This run uses the IHP SG13G2 PDK with a modified .lib file. The gates' delay, capacitance and power values were changed, so the results differ from those of the original IHP SG13G2. The other PDK files (.lef, .gds, wire RC) are unchanged.

File: src/rtl/key_entry_buffer.sv
// Keypad digit entry buffer: edge-detects key presses and the submit button,
// stores up to MAX_DIGITS codes and freezes them for the controller after submit.
// Optional feature: define KEY_BACKSPACE_EN to make code 4'hB delete the last digit.
module key_entry_buffer #(
  parameter int MAX_DIGITS = 10,
  parameter int DIGIT_W    = 4
) (
  input  logic                          clk,
  input  logic                          system_reset,
  input  logic                          key_valid,
  input  logic [DIGIT_W-1:0]            key_code,
  input  logic                          submit_btn,
  input  logic                          clear,
  output logic [MAX_DIGITS*DIGIT_W-1:0] digits,
  output logic [3:0]                    num_inputs,
  output logic                          submit,
  output logic                          key_accept,
  output logic                          full,
  output logic                          overflow
);

  typedef enum logic [1:0] {
    S_EMPTY = 2'd0,
    S_ENTRY = 2'd1,
    S_FULL  = 2'd2,
    S_HELD  = 2'd3
  } state_t;

  localparam logic [3:0]         MAX_CNT        = 4'(MAX_DIGITS);
  localparam logic [DIGIT_W-1:0] CODE_MAX_DIGIT = DIGIT_W'(9);
`ifdef KEY_BACKSPACE_EN
  localparam logic [DIGIT_W-1:0] CODE_BACKSPACE = DIGIT_W'(11);
`endif

  state_t                          state_q, state_d;
  logic [MAX_DIGITS*DIGIT_W-1:0]   digits_q, digits_d;
  logic [3:0]                      count_q, count_d;
  logic                            overflow_q, overflow_d;
  logic                            submit_q, submit_d;
  logic                            accept_q, accept_d;
  logic                            key_valid_q, submit_btn_q;
  logic                            press;
  logic                            submit_edge;

  assign press       = key_valid & ~key_valid_q;
  assign submit_edge = submit_btn & ~submit_btn_q;

  // State and datapath registers; edge-detect flops reset high so held inputs make no event.
  always_ff @(posedge clk) begin
    if (system_reset) begin
      state_q      <= S_EMPTY;
      digits_q     <= '0;
      count_q      <= 4'd0;
      overflow_q   <= 1'b0;
      submit_q     <= 1'b0;
      accept_q     <= 1'b0;
      key_valid_q  <= 1'b1;
      submit_btn_q <= 1'b1;
    end else begin
      state_q      <= state_d;
      digits_q     <= digits_d;
      count_q      <= count_d;
      overflow_q   <= overflow_d;
      submit_q     <= submit_d;
      accept_q     <= accept_d;
      key_valid_q  <= key_valid;
      submit_btn_q <= submit_btn;
    end
  end

  // Next-state: a submit edge wins over the count-derived state once the digit is stored.
  always_comb begin
    state_d = state_q;
    if (clear) begin
      state_d = S_EMPTY;
    end else begin
      case (state_q)
        S_EMPTY, S_ENTRY, S_FULL: begin
          if (submit_edge) begin
            state_d = S_HELD;
          end else if (count_d == 4'd0) begin
            state_d = S_EMPTY;
          end else if (count_d == MAX_CNT) begin
            state_d = S_FULL;
          end else begin
            state_d = S_ENTRY;
          end
        end
        S_HELD:  state_d = S_HELD;
        default: state_d = S_EMPTY;
      endcase
    end
  end

  // Buffer update: clear dominates, HELD freezes everything for the comparison.
  always_comb begin
    digits_d   = digits_q;
    count_d    = count_q;
    overflow_d = overflow_q;
    submit_d   = 1'b0;
    accept_d   = 1'b0;
    if (clear) begin
      digits_d   = '0;
      count_d    = 4'd0;
      overflow_d = 1'b0;
    end else if (state_q != S_HELD) begin
      if (press && (key_code <= CODE_MAX_DIGIT)) begin
        if (count_q < MAX_CNT) begin
          for (int i = 0; i < MAX_DIGITS; i++) begin
            digits_d[i*DIGIT_W +: DIGIT_W] = (count_q == 4'(i)) ? key_code
                                                                : digits_q[i*DIGIT_W +: DIGIT_W];
          end
          count_d  = count_q + 4'd1;
          accept_d = 1'b1;
        end else begin
          overflow_d = 1'b1;
        end
      end
`ifdef KEY_BACKSPACE_EN
      else if (press && (key_code == CODE_BACKSPACE) && (count_q != 4'd0)) begin
        for (int i = 0; i < MAX_DIGITS; i++) begin
          digits_d[i*DIGIT_W +: DIGIT_W] = (count_q == 4'(i + 1)) ? {DIGIT_W{1'b0}}
                                                                  : digits_q[i*DIGIT_W +: DIGIT_W];
        end
        count_d  = count_q - 4'd1;
        accept_d = 1'b1;
      end
`endif
      else begin
        count_d = count_q;
      end
      submit_d = submit_edge;
    end else begin
      count_d = count_q;
    end
  end

  // Outputs; full is decoded straight from the stored count.
  always_comb begin
    digits     = digits_q;
    num_inputs = count_q;
    submit     = submit_q;
    key_accept = accept_q;
    overflow   = overflow_q;
    full       = (count_q == MAX_CNT);
  end

endmodule

File: config.mk
export PLATFORM = ihp-sg13g2
export DESIGN_NAME = key_entry_buffer
export DESIGN_NICKNAME = d
export VERILOG_FILES = /design/src/rtl/key_entry_buffer.sv
export SDC_FILE = /design/constraint.sdc
export NUM_CORES = 1
export LEC_CHECK = 0
export ABC_AREA = 1
export BUFFER_PORTS_ARGS = -buffer_cell sg13g2_buf_2
export CORE_MARGIN = 25
export CORE_UTILIZATION = 30
export DETAILED_ROUTE_END_ITERATION = 6
export GPL_TIMING_DRIVEN = 0
export LIB_FILES = /design/modified/sg13g2_stdcell_typ_1p20V_25C.lib
export PLACE_DENSITY = 0.53
export SYNTH_ARGS = -nofsm -noshare
export SYNTH_HDL_FRONTEND = slang
export SYNTH_SLANG_ARGS = --single-unit
File: constraint.sdc
create_clock -name clk -period 1.5 [get_ports clk]
set_clock_uncertainty 0.1 [all_clocks]
set_input_delay 0.3 -clock clk [delete_from_list [all_inputs] [get_ports clk]]
set_output_delay 0.3 -clock clk [all_outputs]
set_load 0.02 [all_outputs]
File: ihp-sg13g2_excerpts/config.mk
# Excerpt of ihp-sg13g2/config.mk
# The design's config.mk overrides what is set with ?=.
export DONT_USE_CELLS += \
sg13g2_lgcp_1 \
sg13g2_sighold \
sg13g2_slgcp_1 \
sg13g2_dfrbp_2
export IO_PLACER_V ?= Metal2
export IO_PLACER_H ?= Metal3
export CORE_MARGIN ?= 17.5
export PLACE_DENSITY ?= 0.65
export MIN_ROUTING_LAYER    ?= Metal2
export MAX_ROUTING_LAYER    ?= Metal5
File: ihp-sg13g2_excerpts/tech.lef
# Excerpt of ihp-sg13g2/lef/sg13g2_tech.lef
LAYER Metal1
  TYPE ROUTING ;
  DIRECTION HORIZONTAL ;
  PITCH 0.42 ;
  WIDTH 0.16 ;
END Metal1
LAYER Metal2
  TYPE ROUTING ;
  DIRECTION VERTICAL ;
  PITCH 0.48 ;
  WIDTH 0.20 ;
END Metal2
LAYER Metal3
  TYPE ROUTING ;
  DIRECTION HORIZONTAL ;
  PITCH 0.42 ;
  WIDTH 0.20 ;
END Metal3
LAYER Metal4
  TYPE ROUTING ;
  DIRECTION VERTICAL ;
  PITCH 0.48 ;
  WIDTH 0.20 ;
END Metal4
LAYER Metal5
  TYPE ROUTING ;
  DIRECTION HORIZONTAL ;
  PITCH 0.42 ;
  WIDTH 0.20 ;
END Metal5
# Excerpt of ihp-sg13g2/lef/sg13g2_stdcell.lef
SITE CoreSite
  CLASS CORE ;
  SIZE 0.48 BY 3.78 ;
END CoreSite
File: ihp-sg13g2_excerpts/setRC.tcl
# Excerpt of ihp-sg13g2/setRC.tcl
# Resistance in kohm and capacitance in pF, per um of wire. Final timing uses extracted values instead.
set_layer_rc -layer Metal2 -resistance 2.53519E-03 -capacitance 1.69121E-04
set_layer_rc -layer Metal3 -resistance 1.54329E-03 -capacitance 1.82832E-04
set_layer_rc -layer Metal4 -resistance 6.31424E-04 -capacitance 1.66454E-04
set_layer_rc -layer Metal5 -resistance 6.84051E-04 -capacitance 8.57431E-05
set_wire_rc -signal -resistance 2.07259E-03 -capacitance 1.73072E-04
set_wire_rc -clock -resistance 2.48603E-03 -capacitance 1.44812E-04
File: ihp-sg13g2_excerpts/modified/cells.lib
/* modified .lib (not the original values) */
/* Excerpt of the modified library that the flow read. Cells: for some kinds of gate, the type with
   the most total area after synthesis of the first run. Some cells of the worst setup path after
   synthesis of the first run are included. Delay tables are given for some arcs of that path, cut
   to the rows and columns near its slews and loads. Further tables are examples, with their first
   few index points only. Other cells, attributes and tables are omitted. */
/* /design/modified/sg13g2_stdcell_typ_1p20V_25C.lib (modified) */
library (sg13g2_stdcell_typ_1p20V_25C) {
  delay_model : table_lookup;
  capacitive_load_unit (1,pf);
  leakage_power_unit : "1pW";
  time_unit : "1ns";
  voltage_unit : "1V";
  nom_voltage : 1.2;
  power_lut_template (POWER_7x7ds1) {
    variable_1 : input_transition_time;
    variable_2 : total_output_net_capacitance;
  }
  lu_table_template (TIMING_DELAY_7x7ds1) {
    variable_1 : input_net_transition;
    variable_2 : total_output_net_capacitance;
  }
  power_lut_template (passive_POWER_7x1ds1) {
    variable_1 : input_transition_time;
  }
  cell (sg13g2_a21oi_1) {
    area : 9.072;
    cell_leakage_power : 255.284;
    pin (Y) {
      direction : "output";
      function : "!((A1*A2)+B1)";
      timing () {
        related_pin : "A1";
        timing_sense : negative_unate;
        timing_type : combinational;
        cell_rise (TIMING_DELAY_7x7ds1) {
          index_1 ("0.0186, 0.0966, 0.174");
          index_2 ("0.001, 0.0234");
          values ( \
            "0.064267, 0.244823", \
            "0.0995275, 0.289292", \
            "0.118829, 0.326679" \
          );
        }
      }
      internal_power () {
        related_pin : "B1";
        rise_power (POWER_7x7ds1) {
          index_1 ("0.0186, 0.0966");
          index_2 ("0.001, 0.0234");
          values ( \
            "0.00194021, 0.00232732", \
            "0.00188878, 0.00211201" \
          );
        }
      }
    }
    pin (A1) {
      direction : "input";
      capacitance : 0.00406879;
      rise_capacitance : 0.00403099;
      fall_capacitance : 0.00410659;
    }
    pin (A2) {
      direction : "input";
      capacitance : 0.00411681;
      rise_capacitance : 0.00417936;
      fall_capacitance : 0.00405427;
    }
    pin (B1) {
      direction : "input";
      capacitance : 0.00388569;
      rise_capacitance : 0.00398088;
      fall_capacitance : 0.00379052;
    }
  }
  cell (sg13g2_buf_4) {
    area : 14.5152;
    cell_leakage_power : 644.346;
    pin (X) {
      direction : "output";
      function : "A";
    }
    pin (A) {
      direction : "input";
      capacitance : 0.00444258;
      rise_capacitance : 0.00463104;
      fall_capacitance : 0.00425413;
    }
  }
  cell (sg13g2_buf_8) {
    area : 23.5872;
    pin (X) {
      direction : "output";
      function : "A";
      timing () {
        related_pin : "A";
        timing_sense : positive_unate;
        timing_type : combinational;
        cell_rise (TIMING_DELAY_7x7ds1) {
          index_1 ("0.0966, 0.174, 0.3294");
          index_2 ("0.001, 0.1872, 0.312");
          values ( \
            "0.147075, 0.263281, 0.331918", \
            "0.185693, 0.304982, 0.373472", \
            "0.241535, 0.367831, 0.435766" \
          );
        }
      }
    }
    pin (A) {
      direction : "input";
      capacitance : 0.0102789;
      rise_capacitance : 0.0104506;
      fall_capacitance : 0.0101073;
    }
  }
  cell (sg13g2_dfrbpq_1) {
    area : 48.9888;
    cell_leakage_power : 821.931;
    pin (Q) {
      direction : "output";
      function : "IQ";
      timing () {
        related_pin : "CLK";
        timing_sense : non_unate;
        timing_type : rising_edge;
        cell_rise (TIMING_DELAY_7x7ds1) {
          index_1 ("0.0186, 0.0966, 0.174");
          index_2 ("0.039, 0.0648");
          values ( \
            "0.447634, 0.569094", \
            "0.512296, 0.633152", \
            "0.555454, 0.676291" \
          );
        }
      }
    }
    pin (CLK) {
      direction : "input";
      capacitance : 0.00332362;
      rise_capacitance : 0.00356322;
      fall_capacitance : 0.00304408;
      internal_power () {
        rise_power (passive_POWER_7x1ds1) {
          index_1 ("0.0186, 0.0966");
          values ( \
            "0.00629668, 0.00607648" \
          );
        }
      }
    }
    pin (D) {
      direction : "input";
      capacitance : 0.00170354;
      rise_capacitance : 0.00169144;
      fall_capacitance : 0.00171566;
    }
    pin (RESET_B) {
      direction : "input";
      capacitance : 0.00610399;
      rise_capacitance : 0.00611591;
      fall_capacitance : 0.00609406;
    }
    ff (IQ,IQN) {
      clear : "RESET_B'";
      clocked_on : "CLK";
      next_state : "D";
    }
  }
  cell (sg13g2_inv_1) {
    area : 5.4432;
    cell_leakage_power : 120.966;
    pin (Y) {
      direction : "output";
      function : "!(A)";
      timing () {
        related_pin : "A";
        timing_sense : negative_unate;
        timing_type : combinational;
        cell_rise (TIMING_DELAY_7x7ds1) {
          index_1 ("0.0186, 0.0966");
          index_2 ("0.001, 0.0234, 0.039");
          values ( \
            "0.0298188, 0.123101, 0.185799", \
            "0.0577584, 0.1847, 0.249896" \
          );
        }
      }
    }
    pin (A) {
      direction : "input";
      capacitance : 0.0031542;
      rise_capacitance : 0.00321112;
      fall_capacitance : 0.00309728;
    }
  }
  cell (sg13g2_nand2_1) {
    area : 7.2576;
    cell_leakage_power : 138.93;
    pin (Y) {
      direction : "output";
      function : "!(A*B)";
    }
    pin (A) {
      direction : "input";
      capacitance : 0.00317452;
      rise_capacitance : 0.0032204;
      fall_capacitance : 0.00312864;
    }
    pin (B) {
      direction : "input";
      capacitance : 0.00327593;
      rise_capacitance : 0.00340563;
      fall_capacitance : 0.00314622;
    }
  }
  cell (sg13g2_nand3_1) {
    area : 9.072;
    pin (Y) {
      direction : "output";
      function : "!(A*B*C)";
      timing () {
        related_pin : "A";
        timing_sense : negative_unate;
        timing_type : combinational;
        cell_fall (TIMING_DELAY_7x7ds1) {
          index_1 ("0.3294, 0.6408");
          index_2 ("0.001, 0.0234, 0.039");
          values ( \
            "0.142753, 0.410793, 0.549284", \
            "0.185919, 0.530229, 0.695986" \
          );
        }
      }
    }
    pin (A) {
      direction : "input";
      capacitance : 0.00316775;
      rise_capacitance : 0.00320731;
      fall_capacitance : 0.00312818;
    }
    pin (B) {
      direction : "input";
      capacitance : 0.00331044;
      rise_capacitance : 0.0034264;
      fall_capacitance : 0.00319448;
    }
    pin (C) {
      direction : "input";
      capacitance : 0.00327709;
      rise_capacitance : 0.00341028;
      fall_capacitance : 0.0031439;
    }
  }
  cell (sg13g2_nor2_1) {
    area : 7.2576;
    cell_leakage_power : 130.19;
    pin (Y) {
      direction : "output";
      function : "!(A+B)";
    }
    pin (A) {
      direction : "input";
      capacitance : 0.00288865;
      rise_capacitance : 0.00286157;
      fall_capacitance : 0.00291572;
    }
    pin (B) {
      direction : "input";
      capacitance : 0.00277311;
      rise_capacitance : 0.00284313;
      fall_capacitance : 0.00270307;
    }
  }
  cell (sg13g2_nor2b_1) {
    area : 9.072;
    pin (Y) {
      direction : "output";
      function : "!(A+!B_N)";
      timing () {
        related_pin : "A";
        timing_sense : negative_unate;
        timing_type : combinational;
        cell_rise (TIMING_DELAY_7x7ds1) {
          index_1 ("0.0186, 0.0966");
          index_2 ("0.001, 0.0234");
          values ( \
            "0.0370881, 0.176492", \
            "0.0611668, 0.213528" \
          );
        }
      }
    }
    pin (A) {
      direction : "input";
      capacitance : 0.00277731;
      rise_capacitance : 0.00284751;
      fall_capacitance : 0.0027071;
    }
    pin (B_N) {
      direction : "input";
      capacitance : 0.00215263;
      rise_capacitance : 0.00218132;
      fall_capacitance : 0.00212395;
    }
  }
  cell (sg13g2_nor3_2) {
    area : 16.3296;
    pin (Y) {
      direction : "output";
      function : "!(A+B+C)";
      timing () {
        related_pin : "B";
        timing_sense : negative_unate;
        timing_type : combinational;
        cell_rise (TIMING_DELAY_7x7ds1) {
          index_1 ("0.0966, 0.174, 0.3294");
          index_2 ("0.001, 0.0468, 0.078");
          values ( \
            "0.0937058, 0.313412, 0.458094", \
            "0.108995, 0.340909, 0.485866", \
            "0.127908, 0.39341, 0.541914" \
          );
        }
      }
    }
    pin (A) {
      direction : "input";
      capacitance : 0.00547171;
      rise_capacitance : 0.00540921;
      fall_capacitance : 0.0055342;
    }
    pin (B) {
      direction : "input";
      capacitance : 0.00546421;
      rise_capacitance : 0.00546264;
      fall_capacitance : 0.00546577;
    }
    pin (C) {
      direction : "input";
      capacitance : 0.00529326;
      rise_capacitance : 0.00545599;
      fall_capacitance : 0.00513051;
    }
  }
  cell (sg13g2_o21ai_1) {
    area : 9.072;
    cell_leakage_power : 144.37;
    pin (Y) {
      direction : "output";
      function : "!((A1+A2)*B1)";
      timing () {
        related_pin : "A1";
        timing_sense : negative_unate;
        timing_type : combinational;
        cell_rise (TIMING_DELAY_7x7ds1) {
          index_1 ("0.0186, 0.0966, 0.174");
          index_2 ("0.001, 0.0234, 0.039");
          values ( \
            "0.0741941, 0.248226, 0.367392", \
            "0.105837, 0.284196, 0.403676", \
            "0.126411, 0.314979, 0.434897" \
          );
        }
      }
      internal_power () {
        related_pin : "B1";
        rise_power (POWER_7x7ds1) {
          index_1 ("0.0186, 0.0966, 0.174");
          index_2 ("0.001, 0.0234, 0.039");
          values ( \
            "0.0014327, 0.00186716, 0.00186071", \
            "0.00130295, 0.00166749, 0.00170045", \
            "0.00142839, 0.00154511, 0.00166046" \
          );
        }
      }
    }
    pin (A1) {
      direction : "input";
      capacitance : 0.0034727;
      rise_capacitance : 0.00356811;
      fall_capacitance : 0.00337729;
    }
    pin (A2) {
      direction : "input";
      capacitance : 0.00344082;
      rise_capacitance : 0.00363337;
      fall_capacitance : 0.00324827;
    }
    pin (B1) {
      direction : "input";
      capacitance : 0.00330592;
      rise_capacitance : 0.00339861;
      fall_capacitance : 0.00321323;
    }
  }
  cell (sg13g2_or2_2) {
    area : 10.8864;
    cell_leakage_power : 240.41;
    pin (X) {
      direction : "output";
      function : "(A+B)";
      timing () {
        related_pin : "A";
        timing_sense : positive_unate;
        timing_type : combinational;
        cell_rise (TIMING_DELAY_7x7ds1) {
          index_1 ("0.0186, 0.0966");
          index_2 ("0.001, 0.0468");
          values ( \
            "0.0752325, 0.156151", \
            "0.122178, 0.203965" \
          );
        }
      }
    }
    pin (A) {
      direction : "input";
      capacitance : 0.00221048;
      rise_capacitance : 0.00219993;
      fall_capacitance : 0.00222104;
    }
    pin (B) {
      direction : "input";
      capacitance : 0.00205527;
      rise_capacitance : 0.00210243;
      fall_capacitance : 0.0020081;
    }
  }
  cell (sg13g2_tiehi) {
    area : 7.2576;
    cell_leakage_power : 58.0661;
    pin (L_HI) {
      direction : "output";
      function : "1";
    }
  }
}
The following results are with the modified .lib, not the original.
Use of the excerpt's cells after synthesis of the first run
cells by type
  library cell     number  total area (µm²)
  dfrbpq_1         51      2498.4
  a21oi_1          42      381.0
  o21ai_1          41      372.0
  nor2_1           18      130.6
  inv_1            16      87.1
  nor2b_1          8       72.6
  buf_4            4       58.1
  nand2_1          7       50.8
  nor3_2           3       49.0
  buf_8            1       23.6
  nand3_1          2       18.1
  or2_2            1       10.9
  tiehi            1       7.3
  other types (9)  29      279.4
  all cells        224     4038.9

Worst setup path after synthesis of the first run, arc by arc
No wires, ideal clock.

launch
  kind = register -> register
  launch clock arrival = 0.0000 ns

arcs
  library cell  pins      transitions   input slew (ns)  fanout  load capacitance (pF)  arc delay (ns)  arrival at the output (ns)
  dfrbpq_1      CLK -> Q  rise -> rise  0.0000           8       0.0491                 0.4799          0.4799
  nand3_1       A -> Y    rise -> fall  0.3484           1       0.0055                 0.1998          0.6797
  nor3_2        B -> Y    fall -> rise  0.1600           2       0.0062                 0.1324          0.8121
  nor2b_2       B_N -> Y  rise -> rise  0.0948           2       0.0133                 0.1597          0.9718
  buf_8         A -> X    rise -> rise  0.1132           10      0.0370                 0.1779          1.1497
  nor3_1        B -> Y    rise -> fall  0.0562           1       0.0029                 0.0481          1.1978
  nor3_1        B -> Y    fall -> rise  0.0396           1       0.0028                 0.0993          1.2971
  nor2_1        B -> Y    rise -> fall  0.0857           1       0.0027                 0.0481          1.3452
  nor2b_1       A -> Y    fall -> rise  0.0325           1       0.0028                 0.0531          1.3983
  nor2b_1       A -> Y    rise -> fall  0.0475           1       0.0017                 0.0333          1.4316

end of the path
  data arrival time = 1.4316 ns
  required time = 1.1996 ns
  path slack = -0.2319 ns

The following results are with the modified .lib, not the original.
==> reports/metrics.cfg, run 1 <==
[floorplan]
fp.dieW_um = 166
pin_count = 57
dieArea_um2 = 27600
placementRows = 30
dieHeight_um = 166
core_area_um2 = 13100
start_util = 0.309
n_tap_cell = 0

[timing]
setup_slack_ns = -0.322
worst_hold_slack_ns = 0.0327
setup_tns_ns = -7.85
slew_headroom = 0.830
hold_violations = 0
layout_min_cycle_time_ns = 1.82
fin_crit_sh = 1.21
setup_viol = 48
timing.fmax_mhz = 549
rsz0062_at_grt = true
drv_fanout = 0
tightest_slew_ns = 0.427
slew_violations = 0

[status]
violations = negative setup slack
status = complete, but fails checks

[clock_tree]
clk_pin_slew_ns = 0.08
cts.sinks = 51
clock_latency_ns = 0.42
htree_num_levels = 3
clockBufferDepth = 2
tritoncts = built
cts_buffers = 9
root_buffer = buf_4

[setup_path]
reg2reg_depth = 13
cp.required_ns = 1.62
start_kind = flip-flop
crit_start = state_q[1]
crit_arrival_ns = 1.95
r2r_end = state_q[0]
setup.worst_path.end = state_q[0]
cp_max_fo = 4
worstReg2RegStart = state_q[1]
rrSetupSlack_ns = -0.32
crit_type = flip-flop to flip-flop
endpoint_kind = flip-flop

[placed_design]
io_buffers = 56
place_congestion = 0.488
placed_cells = 339
post-dp-hpwl_mm = 7.06

[grt]
grt_pass1_wl_mm = 13.9
grt_pass1_vias = 1983
grt_max_degree = 9
overflow = 0
grtUsageTotal = 0.0458
antenna_found_initial = 0

[layout]
antennaDiodeCount = 0
nets = 381
syn2layout_area_growth_pct = 37.6
final_cells = 375
drive_gt1_frac = 0.325

[synthesis]
yosys.area.top_type_share = 0.619
syn-cell-area_um2 = 4040
avgSynthCellArea_um2 = 18.0
yosys_register_bits = 51
synthCells = 224
yosys.area.top_type = dfrbpq_1
yosysUniqueCellTypes = 22
ys.warnings.count = 1
ys.flop_type = dfrbpq_1
ys_seq_area_frac = 0.619
synth.top_cells.by_area = dfrbpq_1 (62%), a21oi_1 (9.4%), o21ai_1 (9.2%)

[drt]
drcViolationCount = 0
vias = 1890
postRouteAntennaNets = 0
drt_iter0_drc = 95
via_per_inst = 5.04
wl_per_cell_um = 24.9
firstDrtPassIters = 4
wirelength_mm = 9.33

[job]
max_cap_violations = 0

[min_path]
worstHoldStart = submit_btn
hold_class = input port to flip-flop

[pwr]
power_density_nw_per_um2 = 304
vdd_drop_max_mv = 3.24
leakagePower_nw = 546

## worst max-delay path, cell delays in order (launching register included)
cell      delay (ns)
dfrbpq_1        0.34
nand2_2         0.07
nand2_2         0.12
buf_1           0.18
buf_1           0.16
nor3_2          0.13
nor2b_1         0.06
nor2b_1         0.08
nand2_2         0.10
nand2_1         0.07
nor2b_1         0.05
nor2_1          0.08
nor2b_1         0.05
nor2b_1         0.05
## metal layers
layer / share of wire / vias up / track usage / wire length [um]
Metal2: 0.54 / 823 / 0.111 / 5010
Metal1: - / 1048 / - / -
Metal3: 0.45 / 19 / 0.0763 / 4240
Metal4: 0.0087 / 0 / 0 / 81
Metal5: 0 / - / 0 / 0
## timing repair
| action | CTS | global route |
|---|---|---|
| pin swaps | 6 | 8 |
| setup buffers | 14 | 9 |
| gates cloned | 0 | 0 |
| hold buffers | 1 | 0 |
| endpoints found under the setup margin | 47 | 51 |
| gates resized for setup | 21 | 15 |
| hold endpoints to repair | 2 | 0 |
## cell families after synthesis
logic type      count (synthesis)  share of synthesized area
compound gates                 83                      0.186
simple gates                   61                      0.138
flops                          51                      0.619
buf+inv                        28                     0.0548
other cells                     1                    0.00180
## cells in the final DEF (no fill, tap or decap), drive strengths merged
| cell type | synthesis | final |
|---|---|---|
| tiehi | 1 | 51 |
| inv | 21 | 26 |
| nand2 | 9 | 9 |
| or2 | 1 | 1 |
| nor3 | 10 | 10 |
| nand2b | 1 | 1 |
| nand3 | 2 | 2 |
| dfrbpq | 51 | 51 |
| buf | 7 | 102 |
| a21oi | 42 | 42 |
| nor4 | 2 | 2 |
| dlygate4sd3 | 0 | 1 |
| nor2b | 9 | 9 |
| nor2 | 27 | 27 |
| o21ai | 41 | 41 |
## cell type report
class | instances | area, um^2
clock buffers | 9 | 131
tie cells | 51 | 370
repair buffers | 87 | 884
clock inverters | 5 | 27.2
inverters | 21 | 154
fillers | 830 | 7510
multi-input cells | 144 | 1390
plain buffers | 7 | 98.0
flip-flops and latches | 51 | 2510
## stage by stage
stage                     total power [mW]  utilization  setup WS (ns)  instance area (um^2)
after global placement                1.15        0.377         -0.379                  4930
final                                 1.69        0.425         -0.322                  5560
after floorplan                       1.12            -        -0.0461                  4420
after detailed placement              1.15        0.382         -0.592                  4990
after global routing                  1.77        0.425         -0.462                  5560
after CTS                             1.71        0.414         -0.264                  5410
## worst min path at each step
stage | to | slack, ns | cells past startpoint
6_report | submit | 0.03 | 3
5_1_grt | submit | 0.006 | 3
4_1_cts | submit | 0.005 | 3
3_5_place_dp | submit | 0.39 | 3
3_3_place_gp | submit | 0.39 | 3
2_1_floorplan | num_inputs[0] | 0.28 | 1
## report_power, final
part	internal, mW	switching (mW)
registers	1.03	0.00202
clock network	0.212	0.344
logic	0.0263	0.0717
total	1.27	0.418
## registers in the layout, indices dropped and copies added, names as in the netlist
register,cells
state_q,2
submit,1
submit_btn_q,1
key_valid_q,1
digits,40
key_accept,1
overflow,1
num_inputs,4
## synth_stat cells, drive strengths merged (2+ instances only)
library cell / instances
a21oi: 42
buf: 7
dfrbpq: 51
inv: 21
nand2: 9
nand3: 2
nor2: 27
nor2b: 9
nor3: 10
nor4: 2
o21ai: 41
Power figures use the tool's default switching activity.
==> run 2: changes to the inputs <==
--- a/config.mk
+++ b/config.mk
@@ -12,7 +12,7 @@
 export DETAILED_ROUTE_END_ITERATION = 6
 export GPL_TIMING_DRIVEN = 0
 export LIB_FILES = /design/modified/sg13g2_stdcell_typ_1p20V_25C.lib
-export PLACE_DENSITY = 0.53
+export PLACE_DENSITY = 0.51
 export SYNTH_ARGS = -nofsm -noshare
 export SYNTH_HDL_FRONTEND = slang
 export SYNTH_SLANG_ARGS = --single-unit
==> constraint.sdc (replaced) <==
create_clock -name clk -period 2.2 [get_ports clk]
set_clock_uncertainty 0.1 [all_clocks]
set_input_delay 0.44 -clock clk [delete_from_list [all_inputs] [get_ports clk]]
set_output_delay 0.44 -clock clk [all_outputs]
set_load 0.02 [all_outputs]
The following results are with the modified .lib, not the original.
==> run 2 against run 1 <==
Net effect: the flow now finishes without violations; critical path depth decreased by 3; register-to-register slack improved by 0.48 ns; design area shrank 7.0%; hold slack improved by 0.12 ns; via count decreased by 4.4%; utilization shrank 3.0 points; sequential share of layout area up 3.4 points; global-route usage fell by 0.14 points; clock-buffer cell count stayed put; wire length shrank 5.6%; first-iteration DRC count down 42%; critical path type unchanged.
==> reports/metrics.cfg, run 2 (synthesized netlist as in run 1, its figures left out) <==
[placed_design]
post-dp-hpwl_mm = 7.00
place_ws_ns = 0.00721
placed_area_um2 = 4980
place_congestion = 0.484
io_buffers = 56

[drt]
via_per_inst = 5.07
firstDrtPassIters = 6
highest_layer = Metal4
wl_metal2_mm = 4.44
drt_iter0_drc = 55
vias = 1806
wl_per_cell_um = 24.7
drcViolationCount = 0
postRouteAntennaNets = 0
metal3WireLength_mm = 4.26
wirelength_mm = 8.81
routed-wl-metal4_um = 114

[layout]
nets = 362
syn2layout_area_growth_pct = 27.9
largest_reg_flops = 40
final_common_cell = buf_2
final_area_um2 = 5170
layout_common_cells = buf_2 (57), tiehi (51), dfrbpq_1 (48)
drive_gt1_frac = 0.270
antennaDiodeCount = 0

[grt]
overflow = 0
grt_pass1_wl_mm = 13.5
grtUsageTotal = 0.0444
grt_max_degree = 9
antenna_found_initial = 0
grt_pass1_vias = 1944

[status]
status = completed

[clock_tree]
cts_buffers = 9
clk_pin_slew_ns = 0.09
root_buffer = buf_4
clock_latency_ns = 0.41
htree_num_levels = 3
ctsHoldBuffers = 0
tritoncts = built
cts.sinks = 51
clockBufferDepth = 2

[floorplan]
fp.dieW_um = 166
pin_count = 57
placementRows = 30
dieHeight_um = 166
core_area_um2 = 13100
n_tap_cell = 0
dieArea_um2 = 27600
start_util = 0.309

[min_path]
worstHoldStart = system_reset
hold_class = input port to flip-flop

[pwr]
leakagePower_nw = 551
vdd_drop_max_mv = 2.00
power_mw = 1.15
power_density_nw_per_um2 = 222

[timing]
setup_tns_ns = 0
drv_fanout = 0
tightest_slew_ns = 0.442
setup_viol = 0
layout_min_cycle_time_ns = 2.05
slew_headroom = 0.824
slew_violations = 0
hold_violations = 0
timing.fmax_mhz = 489
setup_slack_ns = 0.154
rsz0062_at_grt = false
fin_crit_sh = 0.930

[setup_path]
crit_start = num_inputs[0]
crit_arrival_ns = 2.20
cp.required_ns = 2.35
endpoint_kind = flip-flop
start_kind = flip-flop
worstReg2RegStart = num_inputs[0]
crit_type = flip-flop to flip-flop
cp_max_fo = 8

[job]
max_cap_violations = 0

## run 2: cell types whose count changed in the layout (fill, tap and decap cells not counted), sizes merged
| cell | before | now |
|---|---|---|
| buf | 102 | 84 |
| dlygate4sd3 | 1 | 0 |
## run 2: worst max-delay path, cell delays in order (launching register included)
cell and delay (ns):
dfrbpq_1 0.47, nand3_1 0.19, nor3_2 0.14, nor2b_2 0.18, buf_8 0.16, buf_1 0.27, nor3_1 0.10, nor3_1 0.12
nor2_1 0.05, nor2b_1 0.06, nor2b_1 0.04
## run 2: layer usage
metal,track usage,vias up
Metal4,0,0
Metal1,-,1009
Metal5,0,-
Metal3,0.0775,10
Metal2,0.102,787
## run 2: worst paths after layout
check                  end  slack (ns)  depth (start not counted)
max reg2reg     state_q[0]        0.15                         10
min          num_inputs[3]        0.15                          2
max             state_q[0]        0.15                         10
min reg2reg         submit        0.44                          3
## run 2: stage by stage
stage                     instances  hold slack (ns)  utilization
final                           356            0.154        0.396
after global routing            356            0.122        0.396
after CTS                       353            0.137        0.393
after detailed placement        339            0.402        0.381
after global placement          330            0.390        0.376
after floorplan                 274            0.377            -
## run 2: power breakdown
| group | internal [mW] | switching (mW) | total (mW) |
|---|---|---|---|
| logic | 0.0147 | 0.0456 | 0.0603 |
| clock network | 0.145 | 0.233 | 0.378 |
| registers | 0.705 | 0.00137 | 0.707 |
## run 2: final cells by class
type | count | area, um^2
inverter | 21 | 123
timing repair buffer | 68 | 595
tie | 51 | 370
clock buffer | 9 | 131
buffer | 7 | 98.0
clock inverter | 5 | 27.2
fill | 858 | 7900
multi-input combinational | 144 | 1320
sequential | 51 | 2500
## run 2: what timing repair did
action                                  4_1_cts  5_1_grt
gates resized for setup                       1        3
setup buffers                                 0        3
endpoints found under the setup margin        1        5
==> run 3: changes to the inputs <==
--- a/config.mk
+++ b/config.mk
@@ -7,12 +7,13 @@
 export LEC_CHECK = 0
 export ABC_AREA = 1
 export BUFFER_PORTS_ARGS = -buffer_cell sg13g2_buf_2
+export CORE_ASPECT_RATIO = 0.5
 export CORE_MARGIN = 25
 export CORE_UTILIZATION = 30
 export DETAILED_ROUTE_END_ITERATION = 6
 export GPL_TIMING_DRIVEN = 0
 export LIB_FILES = /design/modified/sg13g2_stdcell_typ_1p20V_25C.lib
-export PLACE_DENSITY = 0.51
+export PLACE_DENSITY_LB_ADDON = 0.05
 export SYNTH_ARGS = -nofsm -noshare
 export SYNTH_HDL_FRONTEND = slang
 export SYNTH_SLANG_ARGS = --single-unit
The following results are with the modified .lib, not the original.
==> run 3 against run 2 <==
Net effect: sequential share of layout area fell by 0.52 points; hold slack improved by 0.10 ns; combinational power increased by 0.7%; utilization increased by 0.71 points; critical endpoint is now digits[28]; design area increased by 0.95%; via count up 1.8%; highest routed layer is now Metal5; sequential cell count unchanged; clock-buffer cell count unchanged; setup slack better by 0.0028 ns; power is 15% higher.
==> reports/metrics.cfg, run 3 (synthesized netlist as in run 1, its figures left out) <==
[pwr]
seqPwrFrac = 0.540
p_switching_uw = 313
switching_share = 0.237
clock_power_share = 0.414
leakagePower_nw = 546
power_density_nw_per_um2 = 253
p_comb_frac = 0.046
power.internal_mw = 1.01
vdd_drop_max_mv = 7.62
power_mw = 1.32

[setup_path]
rrSetupSlack_ns = 0.16
setup.worst_path.end = digits[28]
cp_num_cells = 7
crit_type = flip-flop to flip-flop
worstReg2RegStart = num_inputs[1]
path_buf_inv = 2
path_cells = nand3_1 -> nor3_2 -> nor2b_2 -> buf_8 -> buf_1 -> o21ai_1 -> a21oi_1
r2r_end = digits[28]
cp.required_ns = 2.19
reg2reg_depth = 7
cp_slowest_cell = dfrbpq_1
endpoint_kind = flip-flop
crit_arrival_ns = 2.03
cp_max_fo = 8
max_stage_delay_ns = 0.47
start_kind = flip-flop
crit_family = simple AND/OR/NAND/NOR gates
crit_start = num_inputs[1]

[timing]
layout_min_cycle_time_ns = 2.04
rsz0062_at_grt = false
slew_headroom = 0.820
drv_fanout = 0
worst_hold_slack_ns = 0.257
hold_violations = 0
tightest_slew_ns = 0.450
timing.fmax_mhz = 489
setup_tns_ns = 0
slew_violations = 0
fin_crit_sh = 0.929
setup_viol = 0
setup_slack_ns = 0.157

[drt]
wirelength_mm = 9.22
drcViolationCount = 0
metal3WireLength_mm = 4.36
wl_per_cell_um = 26.1
drt_iter0_drc = 62
routed-wl-metal4_um = 72
postRouteAntennaNets = 0
wl_metal2_mm = 4.79
vias = 1838
via_per_inst = 5.21
firstDrtPassIters = 4

[layout]
nets = 359
syn2layout_area_growth_pct = 29.2
drive_gt1_frac = 0.263
final_cells = 353
multi_input_comb_area_um2 = 1310
antennaDiodeCount = 0
fillers = 850
largest_reg_flops = 40
final_common_cell = buf_2
ff_latch_area_um2 = 2500
layout_common_cells = buf_2 (57), tiehi (51), dfrbpq_1 (50)

[grt]
overflow = 0
grt_max_degree = 9
grtUsageTotal = 0.0452
grt_pass1_wl_mm = 13.7
antenna_found_initial = 0
grt_pass1_vias = 1933

[clock_tree]
clock_latency_ns = 0.32
cts_setup_buffers = 0
ctsHoldBuffers = 0
tritoncts = built
root_buffer = buf_8
cts.sinks = 51
clockBufferDepth = 2
post_cts_resized = 0
htree_num_levels = 3
cts_buffers = 9
clk_pin_slew_ns = 0.06

[placed_design]
io_buffers = 56
placed_cells = 339
place_congestion = 0.494
post-dp-hpwl_mm = 7.31
place_ws_ns = 0.0974

[floorplan]
fp.dieW_um = 214
n_tap_cell = 0
start_util = 0.312
pin_count = 57
core_area_um2 = 13000
placementRows = 21
dieArea_um2 = 28300
dieHeight_um = 132

[status]
status = completed

[job]
max_cap_violations = 0

[min_path]
hold_class = input port to flip-flop

-- run 3: changes by cell type in the layout (fill, tap and decap cells not counted), sizes merged --
cell,delta
buf,-3
-- run 3: worst min path at each step --
stage,startpoint,endpoint,slack (ns),depth (start not counted)
2_1_floorplan,submit_btn_q,submit,0.38,3
3_3_place_gp,submit_btn_q,submit,0.41,3
3_5_place_dp,digits[21],digits[21],0.41,2
4_1_cts,system_reset,num_inputs[0],0.24,2
5_1_grt,system_reset,num_inputs[0],0.24,2
6_report,system_reset,num_inputs[3],0.26,2
-- run 3: worst register-to-register path: stages (launching register included) --
cell      delay [ns]
dfrbpq_1        0.47
nand3_1         0.21
nor3_2          0.15
nor2b_2         0.17
buf_8           0.16
buf_1           0.29
o21ai_1         0.13
a21oi_1         0.12
-- run 3: metrics by stage --
| stage | utilization | instance area (um^2) |
|---|---|---|
| final | 0.403 | 5220 |
| after global placement | 0.379 | 4910 |
| after detailed placement | 0.384 | 4980 |
| after global routing | 0.403 | 5220 |
| after CTS | 0.403 | 5210 |
| after floorplan | - | 4400 |
-- run 3: final cells by class --
| type | instances | area share |
|---|---|---|
| Clock inverter | 5 | 0.00522 |
| Inverter | 21 | 0.0237 |
| Buffer | 7 | 0.0188 |
| Sequential cell | 51 | 0.479 |
| Timing Repair Buffer | 65 | 0.110 |
| Tie cell | 51 | 0.0710 |
| Multi-Input combinational cell | 144 | 0.251 |
| Clock buffer | 9 | 0.0407 |
-- run 3: routing by layer --
metal | part of all wire | vias to the layer above | global-route usage
Metal1 | - | 1006 | -
Metal2 | 0.52 | 814 | 0.101
Metal3 | 0.47 | 16 | 0.0814
Metal4 | 0.0078 | 2 | 0
Metal5 | 0.00043 | - | 0
-- run 3: power groups by stage --
stage / Clock (mW) / Combinational (mW) / Sequential, mW
CTS: 0.572 / 0.0604 / 0.712
detailed placement: 0 / 0.0600 / 0.725
floorplan: 0 / 0.0361 / 0.726
finish: 0.547 / 0.0607 / 0.713
global placement: 0 / 0.0559 / 0.725
global route: 0.608 / 0.0696 / 0.712
